### config.mk
export PLATFORM = ihp-sg13g2
export DESIGN_NAME = opb_register_ppc2simulink
export DESIGN_NICKNAME = d
export VERILOG_FILES = /design/src/rtl/opb_register_ppc2simulink.sv
export SDC_FILE = /design/constraint.sdc
export NUM_CORES = 1
export LEC_CHECK = 0
export BUFFER_PORTS_ARGS = -buffer_cell sg13g2_buf_2
export CORE_UTILIZATION = 43
export DETAILED_ROUTE_END_ITERATION = 10
export PLACE_DENSITY = 0.77
export SLEW_MARGIN = 20
export SYNTH_ARGS = -nofsm -noshare
export SYNTH_HDL_FRONTEND = slang
export SYNTH_SLANG_ARGS = --single-unit
### constraint.sdc
create_clock -name OPB_Clk -period 2 [get_ports OPB_Clk]
set_clock_uncertainty 0.15 [all_clocks]
set_input_delay 0.4 -clock OPB_Clk [delete_from_list [all_inputs] [get_ports OPB_Clk]]
set_output_delay 0.4 -clock OPB_Clk [all_outputs]
set_load 0.05 [all_outputs]
### src/rtl/opb_register_ppc2simulink.sv
// OPB slave holding one 32-bit control register that the PPC writes (byte-enabled) and reads back.
// The current value drives user logic continuously; user_data_wr pulses once per accepted write.
module opb_register_ppc2simulink #(
   parameter logic [31:0] C_BASEADDR    = 32'h01008200,
   parameter logic [31:0] C_HIGHADDR    = 32'h010082FF,
   parameter int          C_OPB_AWIDTH  = 32,
   parameter int          C_OPB_DWIDTH  = 32,
   parameter              C_FAMILY      = "virtex5",
   parameter logic [31:0] C_RESET_VALUE = 32'h00000000
) (
   input  logic                        OPB_Clk,
   input  logic                        OPB_Rst_n,
   input  logic [0:C_OPB_AWIDTH-1]     OPB_ABus,
   input  logic [0:C_OPB_DWIDTH/8-1]   OPB_BE,
   input  logic [0:C_OPB_DWIDTH-1]     OPB_DBus,
   input  logic                        OPB_RNW,
   input  logic                        OPB_select,
   input  logic                        OPB_seqAddr,
   output logic [0:C_OPB_DWIDTH-1]     Sl_DBus,
   output logic                        Sl_xferAck,
   output logic                        Sl_errAck,
   output logic                        Sl_retry,
   output logic                        Sl_toutSup,
   output logic [C_OPB_DWIDTH-1:0]     user_data_out,
   output logic                        user_data_wr
);

   localparam logic [0:0] IDLE = 1'b0;
   localparam logic [0:0] ACK  = 1'b1;

   localparam int unused_family_bits = $bits(C_FAMILY);

   logic                    unused_inputs;
   logic [0:0]              state;
   logic                    hit;
   logic                    req;
   logic [C_OPB_DWIDTH-1:0] wr_data;

   assign unused_inputs = OPB_seqAddr;

   assign Sl_errAck  = 1'b0;
   assign Sl_retry   = 1'b0;
   assign Sl_toutSup = 1'b0;

   assign hit = (OPB_ABus >= C_BASEADDR) && (OPB_ABus <= C_HIGHADDR);
   assign req = (state == IDLE) && OPB_select && hit;

   // OPB bit i is user bit DWIDTH-1-i, so byte lane k lands on the k-th byte from the top.
   always_comb begin
      wr_data = user_data_out;
      for (int k = 0; k < C_OPB_DWIDTH / 8; k++) begin
         if (OPB_BE[k]) begin
            wr_data[C_OPB_DWIDTH-1-8*k -: 8] = OPB_DBus[8*k +: 8];
         end
      end
   end

   always_ff @(posedge OPB_Clk or negedge OPB_Rst_n) begin
      if (!OPB_Rst_n) begin
         state         <= IDLE;
         Sl_xferAck    <= 1'b0;
         Sl_DBus       <= '0;
         user_data_wr  <= 1'b0;
         user_data_out <= C_RESET_VALUE[C_OPB_DWIDTH-1:0];
      end else begin
         case (state)
            IDLE: begin
               if (req) begin
                  state        <= ACK;
                  Sl_xferAck   <= 1'b1;
                  user_data_wr <= ~OPB_RNW;
                  Sl_DBus      <= OPB_RNW ? user_data_out : '0;
                  if (!OPB_RNW) begin
                     user_data_out <= wr_data;
                  end
               end else begin
                  Sl_xferAck   <= 1'b0;
                  user_data_wr <= 1'b0;
                  Sl_DBus      <= '0;
               end
            end
            default: begin
               // A select still high here belongs to the next transfer; IDLE samples it next edge.
               state        <= IDLE;
               Sl_xferAck   <= 1'b0;
               user_data_wr <= 1'b0;
               Sl_DBus      <= '0;
            end
         endcase
      end
   end

endmodule
Word level (Yosys, flattened, before mapping)
Index checks and enable logic that the tools add are counted.

word-level totals
  bits in registers = 66
  word-level logic and storage cells = 25

cells by class
  mux-type cells = 7
  order comparisons = 2
  reductions and logical operators = 7
  bitwise logic cells = 2

operator list
  kind                                                                                   count
  32-bit two-way mux                                                                     3
  32-bit by 25-bit greater-or-equal comparator with 1-bit output, second input constant  1
  32-bit by 25-bit <= comparator with 1-bit output, second input constant                1
  4-bit AND reduction                                                                    4
  1-bit two-way mux                                                                      4
  1-bit logical AND                                                                      3
  1-bit NOT                                                                              2

Depth between registers and ports, before layout
Gate-level depths: netlist of the first run.

  word-level depth = 5
  depth in mapped cells = 7
  depth with buffers taken out = 4

Worst setup path after synthesis of the first run
Ideal clock, no wire load.

  kind = in2reg
  from = input OPB_ABus[20] (netlist bit)
  to = register user_data_out[0]
  arrival = 1.339 ns
  stages on the path = 5
  required time = 1.726 ns
  setup time = 0.124 ns
  slack = 0.387 ns
  path through = nor4_2 > nand4_1 > buf_4 > nor4_2 > mux2_1

on the way
  cells in the longest elaborated chain, start to end = 4
  elaborated cells between the ends (all ways) = 5
  those cells by class = order compare (2); reduce/logical (3)

ends and longest elaborated chain
  item                                                                                                                                       RTL line  source
  start: declaration                                                                                                                         13        input logic [0:C_OPB_AWIDTH-1] OPB_ABus,
  32-bit by 25-bit greater-or-equal comparator with 1-bit output / 32-bit by 25-bit <= comparator with 1-bit output (equally long branches)  45        assign hit = (OPB_ABus >= C_BASEADDR) && (OPB_ABus <= C_HIGHADDR);
  1-bit logical AND (*)                                                                                                                      45
  1-bit logical AND (*)                                                                                                                      46        assign req = (state == IDLE) && OPB_select && hit;
  4-bit AND reduction (no source line) (*)                                                                                                   --
  end signal: assignment                                                                                                                     64        user_data_out <= C_RESET_VALUE[C_OPB_DWIDTH-1:0];
  end signal: assignment                                                                                                                     74        user_data_out <= wr_data;
  end: declaration                                                                                                                           24        output logic [C_OPB_DWIDTH-1:0] user_data_out,

Every way passes the cells marked *; elsewhere a longest branch is shown, timed or not.
A chain may end at the register's enable or synchronous reset.

Final worst setup path of the first run
  from = input OPB_ABus[20] (netlist bit)
  to = register user_data_out[3]

Same word-level chain as after synthesis.

==> results.md, run 1 <==
- Summed over all nets, the half-perimeter wirelength after detailed placement is 8130 um.
- The die footprint is 19,500 um2.
- The total overflow reported by the global router is 0.
- The number of H-tree levels is 4.
- The number of global-route vias before repair is 2,132.
- Traced cell by cell, the critical path runs through buf_2, nor4_2, nand4_1, buf_1, nor4_2, buf_1, mux2_1.
- The deepest clock path buffer count is 2.
- The number of gates given a new drive strength after cts is 0.
- The final design area excluding fillers is 6510 um2.
- Global routing consumed, on the Metal3 layer, 11.0% of the routing resources.
- Based on the critical path, the design can be clocked at up to 648 MHz.
- Global routing consumed, over all layers together, 7.17% of the routing resources.
- The register bit count reported by yosys is 66.
- VDD sags by at most 5850 uV.
- The sum of negative setup slack is 0 ps.
- The number of clock sinks is 66.
- The multi-input gate area in the final layout is 1170 um2.
- The most area-hungry cell type in the Yosys netlist is sg13g2_dfrbpq_1.
- The parity-gate share of the synthesized area counting xor and xnor cells is 0%.
- The via density per instance is 5.13.
- After floorplanning, the core was divided into 27 placement rows.
- The CTS tree is done.
- In the final layout, flip-flops and latches occupy 3230 um2.
- Among all stages on the critical path, the largest delay is contributed by sg13g2_nand4_1.
- The inserted tap cell count is 0.
- The routed wirelength normalized by instance count is 25.8 um.
- The total power divided by cell area is 440 nW/um2.
- Data on the critical path arrives at its endpoint at 1600 ps.
- The top cell types in the final layout, fill and taps aside, are sg13g2_buf_2 (134), sg13g2_dfrbpq_1 (66), sg13g2_inv_1 (50).
- The final reports fail on max-fanout violations.
- The family of cells with the greatest summed delay on the critical path is simple AND/OR/NAND/NOR gates.
- The synthesized netlist devotes 0% of its cell area to compound gates.
- The share of the Yosys chip area taken by registers is 68.5%.
- The starting DRC count in detailed routing is 103.
- The share of the core filled with cells in the final layout is 61.2%.
- TritonCTS created 17 clock buffers.
- The Metal4 demand-to-capacity share in global routing is 0%.
- The count of final hold-check violations was 0.
- The flow ran to the end, but the final reports show violations.
- In this run the remaining antenna-violating nets after routing total 0.
- The final layout contains routed wiring with a total length of 9920 um.
- The worst setup path is captured at a flop.
- The cell count after placement is 353.
- The global-route wire length before repair is 15,000 um.
- The largest fanout on the critical path is 8.
- The clock period minus worst slack is 1540 ps.
- The endpoint required time on the critical path is 2060 ps.
- The number of nets at the end of the flow is 445.
- The number of antenna violations at the first check in global routing is 0.
- The post-synthesis mux area share is 12.3%.
- 142 I/O pins were placed.
- The post-route netlist has 41.1% of its cells at a drive strength greater than 1.
- In the post-synthesis netlist, the biggest area contributors are sg13g2_dfrbpq_1 (68%), sg13g2_mux2_1 (12%), sg13g2_nor3_1 (6.1%), sg13g2_inv_1 (4.2%), sg13g2_nor4_2 (3.2%).
- The width of the die is 140 um.
- At the pin with the least slew margin, the transition time is 265 ps.
- The Metal2 demand-to-capacity share in global routing is 18.5%.
- The final critical-path share of the clock period is 77.2%.
- Leaving out fill and tap cells, the most frequent cell in the layout is sg13g2_buf_2.
- The share of Yosys cell area claimed by the top area cell type is 68.5%.
- In this run the most used layer during global routing was Metal2.
- The number of max-fanout violations in the final report came to 1.
- Clock latency on the worst-skew pair, taken at its later pin, is 330 ps.
- The post-place instance area is 6040 um2.
- The tightest slew margin relative to the limit is 89.4%.
- The total count of max-transition violations in the final report is 0.
- Setup repair after global routing left no endpoint under its margin.
- The root buffer cell chosen for the clock tree is sg13g2_buf_4.
- The number of library cell types mapped by synthesis is 15.
- The tightest min-delay check is of the input pin to flop type.
- The count of cells in the finished layout, fillers not included, comes to 384.
- The number of inserted diodes is 0.
- In this run the static leakage power is 301 nW.
- STA classifies the critical path startpoint as an input pin.
- The area growth from synthesis to final layout is 37.8%.
- The starting density of the core is 44.4%.
- The largest single stage delay on the critical path is 280 ps.
- Hold repair after CTS inserted 0 buffers.
- The number of remaining DRC errors is 0.
- Input and output buffers added on the ports amount to 129.
- The fraction of the mapped netlist area in simple logic gates is 12.5%.
- The pin count of the biggest net entering global routing is 17.
- The buffers inserted during post-CTS setup optimization is 0.
- The clock transition at the registers of the reported paths is 30 ps.
- The combinational family with the most area after synthesis is simple AND/OR/NAND/NOR gates.
- On the final layout, the worst hold slack is 64.7 ps.
- The number of fillers in the final layout is 534.
- Together, buffers and inverters on the worst path number 3.
- The critical path is of the input pin to flop type.
- Before antenna repair, the detailed router went through 4 iterations.
- Detailed routing inserted a total of 1,970 vias.
- Across the run, the number of max-cap violations was 0.
- The die outline height is 140 um.
- The cell area after synthesis is 4720 um2.
- Setup violations remaining at the end of the flow were counted as 0.
- The average footprint of a synthesized cell is 23.4 um2.
- At the end of routability-driven placement, the weighted congestion stood at 0.617.
- The core box area is 10,600 um2.
- The instance count of the mapped netlist is 202.
- The number of warnings printed during yosys synthesis is 1.
-- logic make-up after synthesis --
logic type,after synthesis
DFF,66
other,1
and+or+nand+nor,54
buffers and inverters,49
muxes,32
-- synth_stat cells --
cell and instances:
sg13g2_nand2_1 1, sg13g2_buf_4 2, sg13g2_nor2b_1 1, sg13g2_nor4_2 7, sg13g2_nand3b_1 1, sg13g2_buf_2 4
sg13g2_buf_1 7, sg13g2_inv_1 36, sg13g2_nor2_1 5, sg13g2_dfrbpq_1 66, sg13g2_tielo 1, sg13g2_or4_1 1
sg13g2_nor3_1 32, sg13g2_mux2_1 32, sg13g2_nand4_1 6
-- final timing paths --
| kind | end | from | slack [ps] | depth (start not counted) |
|---|---|---|---|---|
| worst max-delay path | user_data_out[3]$_DFFE_PN0P_ | OPB_ABus[20] | 460 | 7 |
| worst min-delay path | user_data_wr$_DFF_PN0_ | OPB_RNW | 60 | 2 |
| worst max register to register | Sl_DBus[11]$_DFF_PN0_ | state$_DFF_PN0_ | 580 | 7 |
| worst min register to register | Sl_DBus[4]$_DFF_PN0_ | user_data_out[27]$_DFFE_PN0P_ | 130 | 2 |
| max in group asynchronous | user_data_out[31]$_DFFE_PN0P_ | OPB_Rst_n | 1080 | 3 |
| min in group asynchronous | Sl_DBus[23]$_DFF_PN0_ | OPB_Rst_n | 110 | 1 |
-- flip-flops by register name, summed over array words and instances, names as in the netlist --
register	count
Sl_DBus	32
user_data_out	32
state	1
user_data_wr	1
-- per-layer routing --
metal	routed length [um]	vias up	share of wire [%]
Metal1	-	1075	-
Metal2	5610	875	56
Metal3	4250	20	43
Metal4	68	0	0.69
Metal5	0	-	0
-- power breakdown --
| group | total, mW | switching (mW) | internal [mW] |
|---|---|---|---|
| Sequential | 1.78 | 0.000000151 | 1.78 |
| Clock | 0.993 | 0.370 | 0.623 |
| Combinational | 0.0833 | 0.0443 | 0.0390 |
| Total | 2.86 | 0.415 | 2.45 |
-- final cells by class --
| type | instances | share of cell area (%) |
|---|---|---|
| clock inverter | 14 | 1.17 |
| inverter | 36 | 3.01 |
| clock buffer | 17 | 6.02 |
| sequential | 66 | 49.7 |
| multi-input combinational | 86 | 18.0 |
| tie | 3 | 0.335 |
| timing repair buffer | 162 | 21.8 |
-- through the flow --
stage | setup WS (ps) | total power [mW]
global route | 362 | 2.95
finish | 456 | 2.86
detailed placement | 104 | 1.89
global placement | 148 | 1.88
floorplan | 387 | 1.82
CTS | 459 | 2.88
(Power assumes the default switching activity.)
==> inputs of run 2 (changes only) <==
Settings changed: CORE_UTILIZATION 43 to 42, PLACE_DENSITY 0.77 to 0.78.
Clock period 2 ns to 1.3 ns, I/O delays scaled along.
==> results.md, run 2 (synthesis results as in run 1) <==
- The count of final hold-check violations is 0 (unchanged).
- The classification of the worst-slack hold path is input pin to async pin (was input pin to flop).
- The total power divided by cell area is 600 nW/um2 (was 440 nW/um2).
- The buffer type at the clock tree root is sg13g2_buf_4 (unchanged).
- The via density per instance is 4.94 (was 5.13).
- Violated checks: max-fanout violations (unchanged).
- Setup repair after global routing missed its margin: yes (was no).
- The total overflow reported by the global router is 0 (unchanged).
- The HPWL after detailed placement is 8230 um (was 8130 um).
- The share of the core filled with cells in the final layout is 69.4% (was 61.2%).
- The tightest slew margin relative to the limit was 90.7% (was 89.4%).
- The width of the die was 141 um (was 140 um).
- The count of standard-cell rows is 27 (unchanged).
- The total number of vias is 2,070 (was 1,970).
- The core box area is 10,800 um2 (was 10,600 um2).
- The total count of max-transition violations in the final report is 0 (unchanged).
- Static timing analysis puts the maximum clock frequency at 818 MHz.
- The pin count of the biggest net entering global routing was 17 (unchanged).
- The start point of the critical path is state$_DFF_PN0_ (was OPB_ABus[20]).
- The global placement routability congestion is 0.587 (was 0.617).
- The length of the first detailed-routing pass in iterations is 4 (unchanged).
- The worst hold slack after final layout was 30.2 ps (was 64.7 ps).
- The area growth from synthesis to final layout is 58.4% (was 37.8%).
- The clock latency on the worst-skew pair came to 330 ps (about the same).
- The largest fanout on the critical path is 8 (unchanged).
- The number of fillers in the final layout is 477 (was 534).
- The combined global-route utilization of all metal layers was 7.65% (was 7.17%).
- The peak ir drop on the vdd network was 4690 uV (was 5850 uV).
- The endpoint required time on the critical path is 1360 ps (was 2060 ps).
- The starting DRC count in detailed routing is 113 (was 103).
- Highest-count cells in the layout ignoring fill and taps: sg13g2_buf_2 (137), sg13g2_dfrbpq_1 (65), sg13g2_inv_1 (50) (was sg13g2_buf_2 (134), sg13g2_dfrbpq_1 (66), sg13g2_inv_1 (50)).
- The worst-margin pin slew came to 234 ps (was 265 ps).
- The data arrival time at the worst-slack endpoint came to 1290 ps (was 1600 ps).
- The inserted tap cell count is 0 (unchanged).
- The sum of negative setup slack is 0 ps (unchanged).
- The multi-input gate area in the final layout was 1380 um2 (was 1170 um2).
- The endpoint of the worst setup timing path is user_data_out[30]$_DFFE_PN0P_ (was user_data_out[3]$_DFFE_PN0P_).
- The power after layout came to 4.48 mW (was 2.86 mW).
- The clock transition at the registers of the reported paths is 30 ps (about the same).
- The cell depth of the worst flop-to-flop path came to 6 (was 7).
- The starting density of the core is 43.8% (was 44.4%).
- The deepest clock path buffer count is 2 (unchanged).
- The share of layout cells above drive strength 1 came to 49.9% (was 41.1%).
- The number of H-tree levels is 4 (unchanged).
- The quantity of I/O buffers inserted on ports is 129 (unchanged).
- The kind of end point of the critical path is a flop (unchanged).
- The number of inserted diodes is 0 (unchanged).
- The I/O pin count is 142 (unchanged).
- The count of maximum capacitance violations was 0 (unchanged).
- The number of max-fanout violations in the final report is 1 (unchanged).
- The CTS tree is done (unchanged).
- The die footprint was 19,900 um2 (was 19,500 um2).
- The number of antenna violations at the first check in global routing is 0 (unchanged).
- The total of endpoints with negative setup slack in the final report came to 0 (unchanged).
- The number of nets at the end of the flow is 480 (was 445).
- Status: finished with violations (unchanged).
- The worst path uses 94.1% of the clock period.
- The number of clock sinks is 66 (unchanged).
- The total routed wirelength is 10,900 um (was 9920 um).
- The most common library cell in the layout ignoring fill and taps is sg13g2_buf_2 (unchanged).
- The type of element launching the critical path is a flop (was input pin).
- The setup slack of the worst register-to-register path is 80 ps (was 580 ps).
- The die outline height was 141 um (was 140 um).
- The remaining antenna violation count after routing is 0 (unchanged).
- Counting I/O delays and the setup requirement, the final critical path takes 1220 ps.
- The terminus of the critical flop-to-flop path is user_data_out[30]$_DFFE_PN0P_ (was Sl_DBus[11]$_DFF_PN0_).
- The number of remaining DRC errors is 0 (unchanged).
- The startpoint of the worst register-to-register path is state$_DFF_PN0_ (unchanged).
- The leakage dissipation came to 269 nW (was 301 nW).
- Largest regs: Sl_DBus: 32 flops, user_data_out: 32 flops (unchanged).
- The routed wirelength normalized by instance count is 26.0 um (was 25.8 um).
- The number of global-route vias before repair is 2,234 (was 2,132).
- The sequential cell area is 3240 um2 (was 3230 um2).
- The total CTS buffers came to 17 (unchanged).
- The global-route wire length before repair is 16,000 um (was 15,000 um).
- The critical path class is flop to flop (was input pin to flop).
[run 2: changes by cell type in the layout (fill, tap and decap cells not counted)]
cell	delta
sg13g2_buf_4	+7
sg13g2_dfrbpq_2	+1
sg13g2_nor3_1	-28
sg13g2_nor2_2	+3
sg13g2_dlygate4sd3_1	+33
sg13g2_buf_8	+9
sg13g2_nor2_1	-3
sg13g2_nor3_2	+28
sg13g2_buf_2	+3
sg13g2_buf_1	-17
sg13g2_dfrbpq_1	-1
[run 2: final cells by class]
| class | instances | share of cell area [%] |
|---|---|---|
| tie cells | 3 | 0.291 |
| clock inverters | 14 | 1.02 |
| flip-flops and latches | 66 | 43.3 |
| clock buffers | 17 | 5.24 |
| multi-input cells | 86 | 18.5 |
| inverters | 36 | 2.62 |
| repair buffers | 197 | 29.1 |
[run 2: worst min path at each step]
stage                     slack [ps]  cells after the start                          from                endpoint
after global routing              20                      1                     OPB_Rst_n   Sl_DBus[30]$_DFF_PN0_
after floorplan                  160                      1                       OPB_RNW  user_data_wr$_DFF_PN0_
after detailed placement         130                      2  user_data_out[2]$_DFFE_PN0P_   Sl_DBus[29]$_DFF_PN0_
final                             30                      1                     OPB_Rst_n   Sl_DBus[30]$_DFF_PN0_
after global placement           120                      2  user_data_out[1]$_DFFE_PN0P_   Sl_DBus[30]$_DFF_PN0_
after CTS                         30                      1                     OPB_Rst_n   Sl_DBus[30]$_DFF_PN0_
[run 2: stage by stage]
step                worst slack (ps)  cell area (um2)  instances
finish                          77.2             7480        419
global route                   -4.12             7480        419
CTS                             17.1             7460        418
detailed placement              -215             6450        354
global placement                -209             6440        353
floorplan                       -149             5060        204
[run 2: repair_timing]
item	4_1_cts	5_1_grt
setup endpoints to repair	0	31
hold endpoints to repair	33	0
resized for setup	0	3
setup buffers	0	1
hold buffers	33	0
[run 2: critical path: stages, from the launching register on]
cell and delay, ps:
sg13g2_dfrbpq_2 200, sg13g2_nor2_2 50, sg13g2_nand4_1 110, sg13g2_buf_4 120, sg13g2_nor4_2 190, sg13g2_buf_8 140, sg13g2_mux2_1 160
[run 2: report_power, final]
part | internal [mW] | switching, mW | total [mW]
registers | 2.74 | 0.000000232 | 2.74
clock network | 0.958 | 0.575 | 1.53
logic | 0.122 | 0.0845 | 0.206
[run 2: per-layer routing]
metal | part of all wire [%] | global-route usage (%) | up-vias | wire length (um)
Metal1 | - | - | 1145 | -
Metal4 | 0.16 | 0 | 0 | 18
Metal5 | 0 | 0 | - | 0
Metal3 | 41 | 10.9 | 8 | 4420
Metal2 | 59 | 20.9 | 917 | 6470
==> inputs of run 3 (changes only) <==
Settings changed: PLACE_DENSITY 0.78 to 0.87.
==> results.md, run 3 (synthesis results as in run 1) <==
- The most common library cell in the layout ignoring fill and taps is sg13g2_buf_2 (unchanged).
- The combined global-route utilization of all metal layers is 8.07% (was 7.65%).
- The clock latency on the worst-skew pair came to 320 ps (was 330 ps).
- The number of fillers in the final layout is 472 (was 477).
- The peak ir drop on the vdd network is 6470 uV (was 4690 uV).
- The total count of max-transition violations in the final report is 0 (unchanged).
- The count of standard-cell rows is 27 (unchanged).
- The share of layout cells above drive strength 1 is 48.9% (was 49.9%).
- The CTS tree is done (unchanged).
- The tightest slew margin relative to the limit is 91.5% (was 90.7%).
- The area growth from synthesis to final layout is 57.8% (was 58.4%).
- The length of the first detailed-routing pass in iterations was 4 (unchanged).
- The count of maximum capacitance violations was 0 (unchanged).
- The starting density of the core came to 43.8% (unchanged).
- The peak per-stage delay on the critical path was 200 ps (about the same).
- Cell-by-cell listing of the critical path: nor2_2, nand4_1, buf_4, nor4_2, buf_8, mux2_1 (unchanged).
- The number of remaining DRC errors was 0 (unchanged).
- The number of max-fanout violations in the final report is 1 (unchanged).
- The I/O pin count is 142 (unchanged).
- Highest-count cells in the layout ignoring fill and taps: sg13g2_buf_2 (136), sg13g2_dfrbpq_1 (65), sg13g2_inv_1 (50) (was sg13g2_buf_2 (137), sg13g2_dfrbpq_1 (65), sg13g2_inv_1 (50)).
- The total of endpoints with negative setup slack in the final report is 0 (unchanged).
- The endpoint required time on the critical path is 1350 ps (was 1360 ps).
- The family of cells with the greatest summed delay on the critical path is simple AND/OR/NAND/NOR gates (unchanged).
- The clock period minus worst slack is 1250 ps (was 1220 ps).
- The classification of the worst-slack hold path is input pin to async pin (unchanged).
- The global placement routability congestion is 0.593 (was 0.587).
- The total number of vias is 2,054 (was 2,070).
- The clock transition at the registers of the reported paths was 30 ps (about the same).
- The core box area was 10,800 um2 (unchanged).
- The post-place instance area is 6430 um2 (was 6450 um2).
- The total overflow reported by the global router is 0 (unchanged).
- Largest regs: Sl_DBus: 32 flops, user_data_out: 32 flops (unchanged).
- The kind of end point of the critical path is a flop (unchanged).
- The global-route wire length before repair is 17,100 um (was 16,000 um).
- The count of final hold-check violations came to 0 (unchanged).
- Status: finished with violations (unchanged).
- The largest fanout on the critical path was 8 (unchanged).
- The starting DRC count in detailed routing came to 148 (was 113).
- The number of buffer and inverter instances along the worst setup path is 2 (unchanged).
- The width of the die is 141 um (unchanged).
- The buffer type at the clock tree root is sg13g2_buf_4 (unchanged).
- The number of antenna violations at the first check in global routing is 0 (unchanged).
- Setup repair after global routing missed its margin: yes (unchanged).
- The data arrival time at the worst-slack endpoint is 1310 ps (was 1290 ps).
- The die footprint came to 19,900 um2 (unchanged).
- The worst hold slack after final layout is 32.0 ps (was 30.2 ps).
- The achievable frequency is 798 MHz (was 818 MHz).
- The final design area excluding fillers is 7450 um2 (was 7480 um2).
- The via density per instance is 4.90 (was 4.94).
- The number of clock sinks is 66 (unchanged).
- The critical path class is flop to flop (unchanged).
- The final critical-path share of the clock period came to 96.4% (was 94.1%).
- The remaining antenna violation count after routing is 0 (unchanged).
- The total CTS buffers is 17 (unchanged).
- The HPWL after detailed placement came to 8650 um (was 8230 um).
- The number of global-route vias before repair is 2,346 (was 2,234).
- The post-route non-filler standard cell count is 419 (unchanged).
- The leakage dissipation came to 273 nW (was 269 nW).
- Violated checks: max-fanout violations (unchanged).
- The worst-margin pin slew is 214 ps (was 234 ps).
- The cell count after placement is 355 (was 354).
- The deepest clock path buffer count was 2 (unchanged).
- The quantity of I/O buffers inserted on ports is 129 (unchanged).
- The number of nets at the end of the flow is 480 (unchanged).
- The number of inserted diodes is 0 (unchanged).
- The pin count of the biggest net entering global routing is 17 (unchanged).
- The die outline height is 141 um (unchanged).
- The setup slack of the worst register-to-register path was 50 ps (was 80 ps).
- The routed wirelength normalized by instance count came to 27.1 um (was 26.0 um).
- The total power divided by cell area is 601 nW/um2 (was 600 nW/um2).
- The total routed wirelength came to 11,400 um (was 10,900 um).
- The number of H-tree levels is 4 (unchanged).
- The type of element launching the critical path is a flop (unchanged).
- The inserted tap cell count was 0 (unchanged).
- The slowest stage cell on the critical path is sg13g2_dfrbpq_2 (unchanged).
run 3: cell types whose count changed in the layout (fill, tap and decap cells not counted):
cell           change
sg13g2_buf_2       -1
sg13g2_buf_16      +1
sg13g2_buf_8       -4
sg13g2_nor3_2      -1
sg13g2_buf_1       +3
sg13g2_nor3_1      +1
sg13g2_buf_4       +1
run 3: where the power goes:
| part | switching [mW] | internal, mW |
|---|---|---|
| sequential | 0.000000249 | 2.74 |
| clock | 0.570 | 0.957 |
| combinational | 0.0866 | 0.118 |
run 3: worst paths after layout:
kind                       cells after the start                          start                       endpoint
max in group asynchronous                      2                      OPB_Rst_n   user_data_out[6]$_DFFE_PN0P_
hold reg to reg                                2  user_data_out[31]$_DFFE_PN0P_           Sl_DBus[0]$_DFF_PN0_
hold / removal                                 1                      OPB_Rst_n          Sl_DBus[26]$_DFF_PN0_
setup reg to reg                               6                state$_DFF_PN0_  user_data_out[30]$_DFFE_PN0P_
min in group OPB_Clk                           2  user_data_out[31]$_DFFE_PN0P_           Sl_DBus[0]$_DFF_PN0_
setup / recovery                               6                state$_DFF_PN0_  user_data_out[30]$_DFFE_PN0P_
run 3: metrics by stage:
step           utilization [%]  total power [mW]  setup slack (ps)  setup TNS, ps
6_report                  69.1              4.48              46.6              0
5_1_grt                   69.1              4.60             -11.0          -21.0
4_1_cts                   69.0              4.51              25.3              0
3_5_place_dp              59.7              2.91              -203         -10130
3_3_place_gp              59.7              2.91              -185          -9550
2_1_floorplan                -              2.80              -149          -5340
run 3: layout make-up:
class                   instances  area (um2)  share of cell area [%]
flip-flops and latches         66        3240                    43.4
repair buffers                197        2150                    28.9
multi-input cells              86        1380                    18.5
clock buffers                  17         392                    5.26
inverters                      36         196                    2.63
clock inverters                14        76.2                    1.02
tie cells                       3        21.8                   0.292
run 3: worst reg2reg max path: cells and delay by family, from the launching register on:
| family | cells | stage delay (ps) |
|---|---|---|
| DFF | 1 | 200 |
| muxes | 1 | 180 |
| and+or+nand+nor | 3 | 340 |
| buffers and inverters | 2 | 260 |
run 3: per-layer routing:
layer | vias to the layer above | routed length [um] | global-route usage (%)
Metal1 | 1138 | - | -
Metal2 | 900 | 6540 | 20.7
Metal3 | 16 | 4760 | 12.5
Metal4 | 0 | 55 | 0
Metal5 | - | 0 | 0
run 3: what timing repair did:
item / CTS / global route
endpoints found under the hold margin: 33 / 0
hold buffers: 33 / 0
setup buffers: 0 / 0
resized for setup: 0 / 3
setup endpoints to repair: 0 / 18
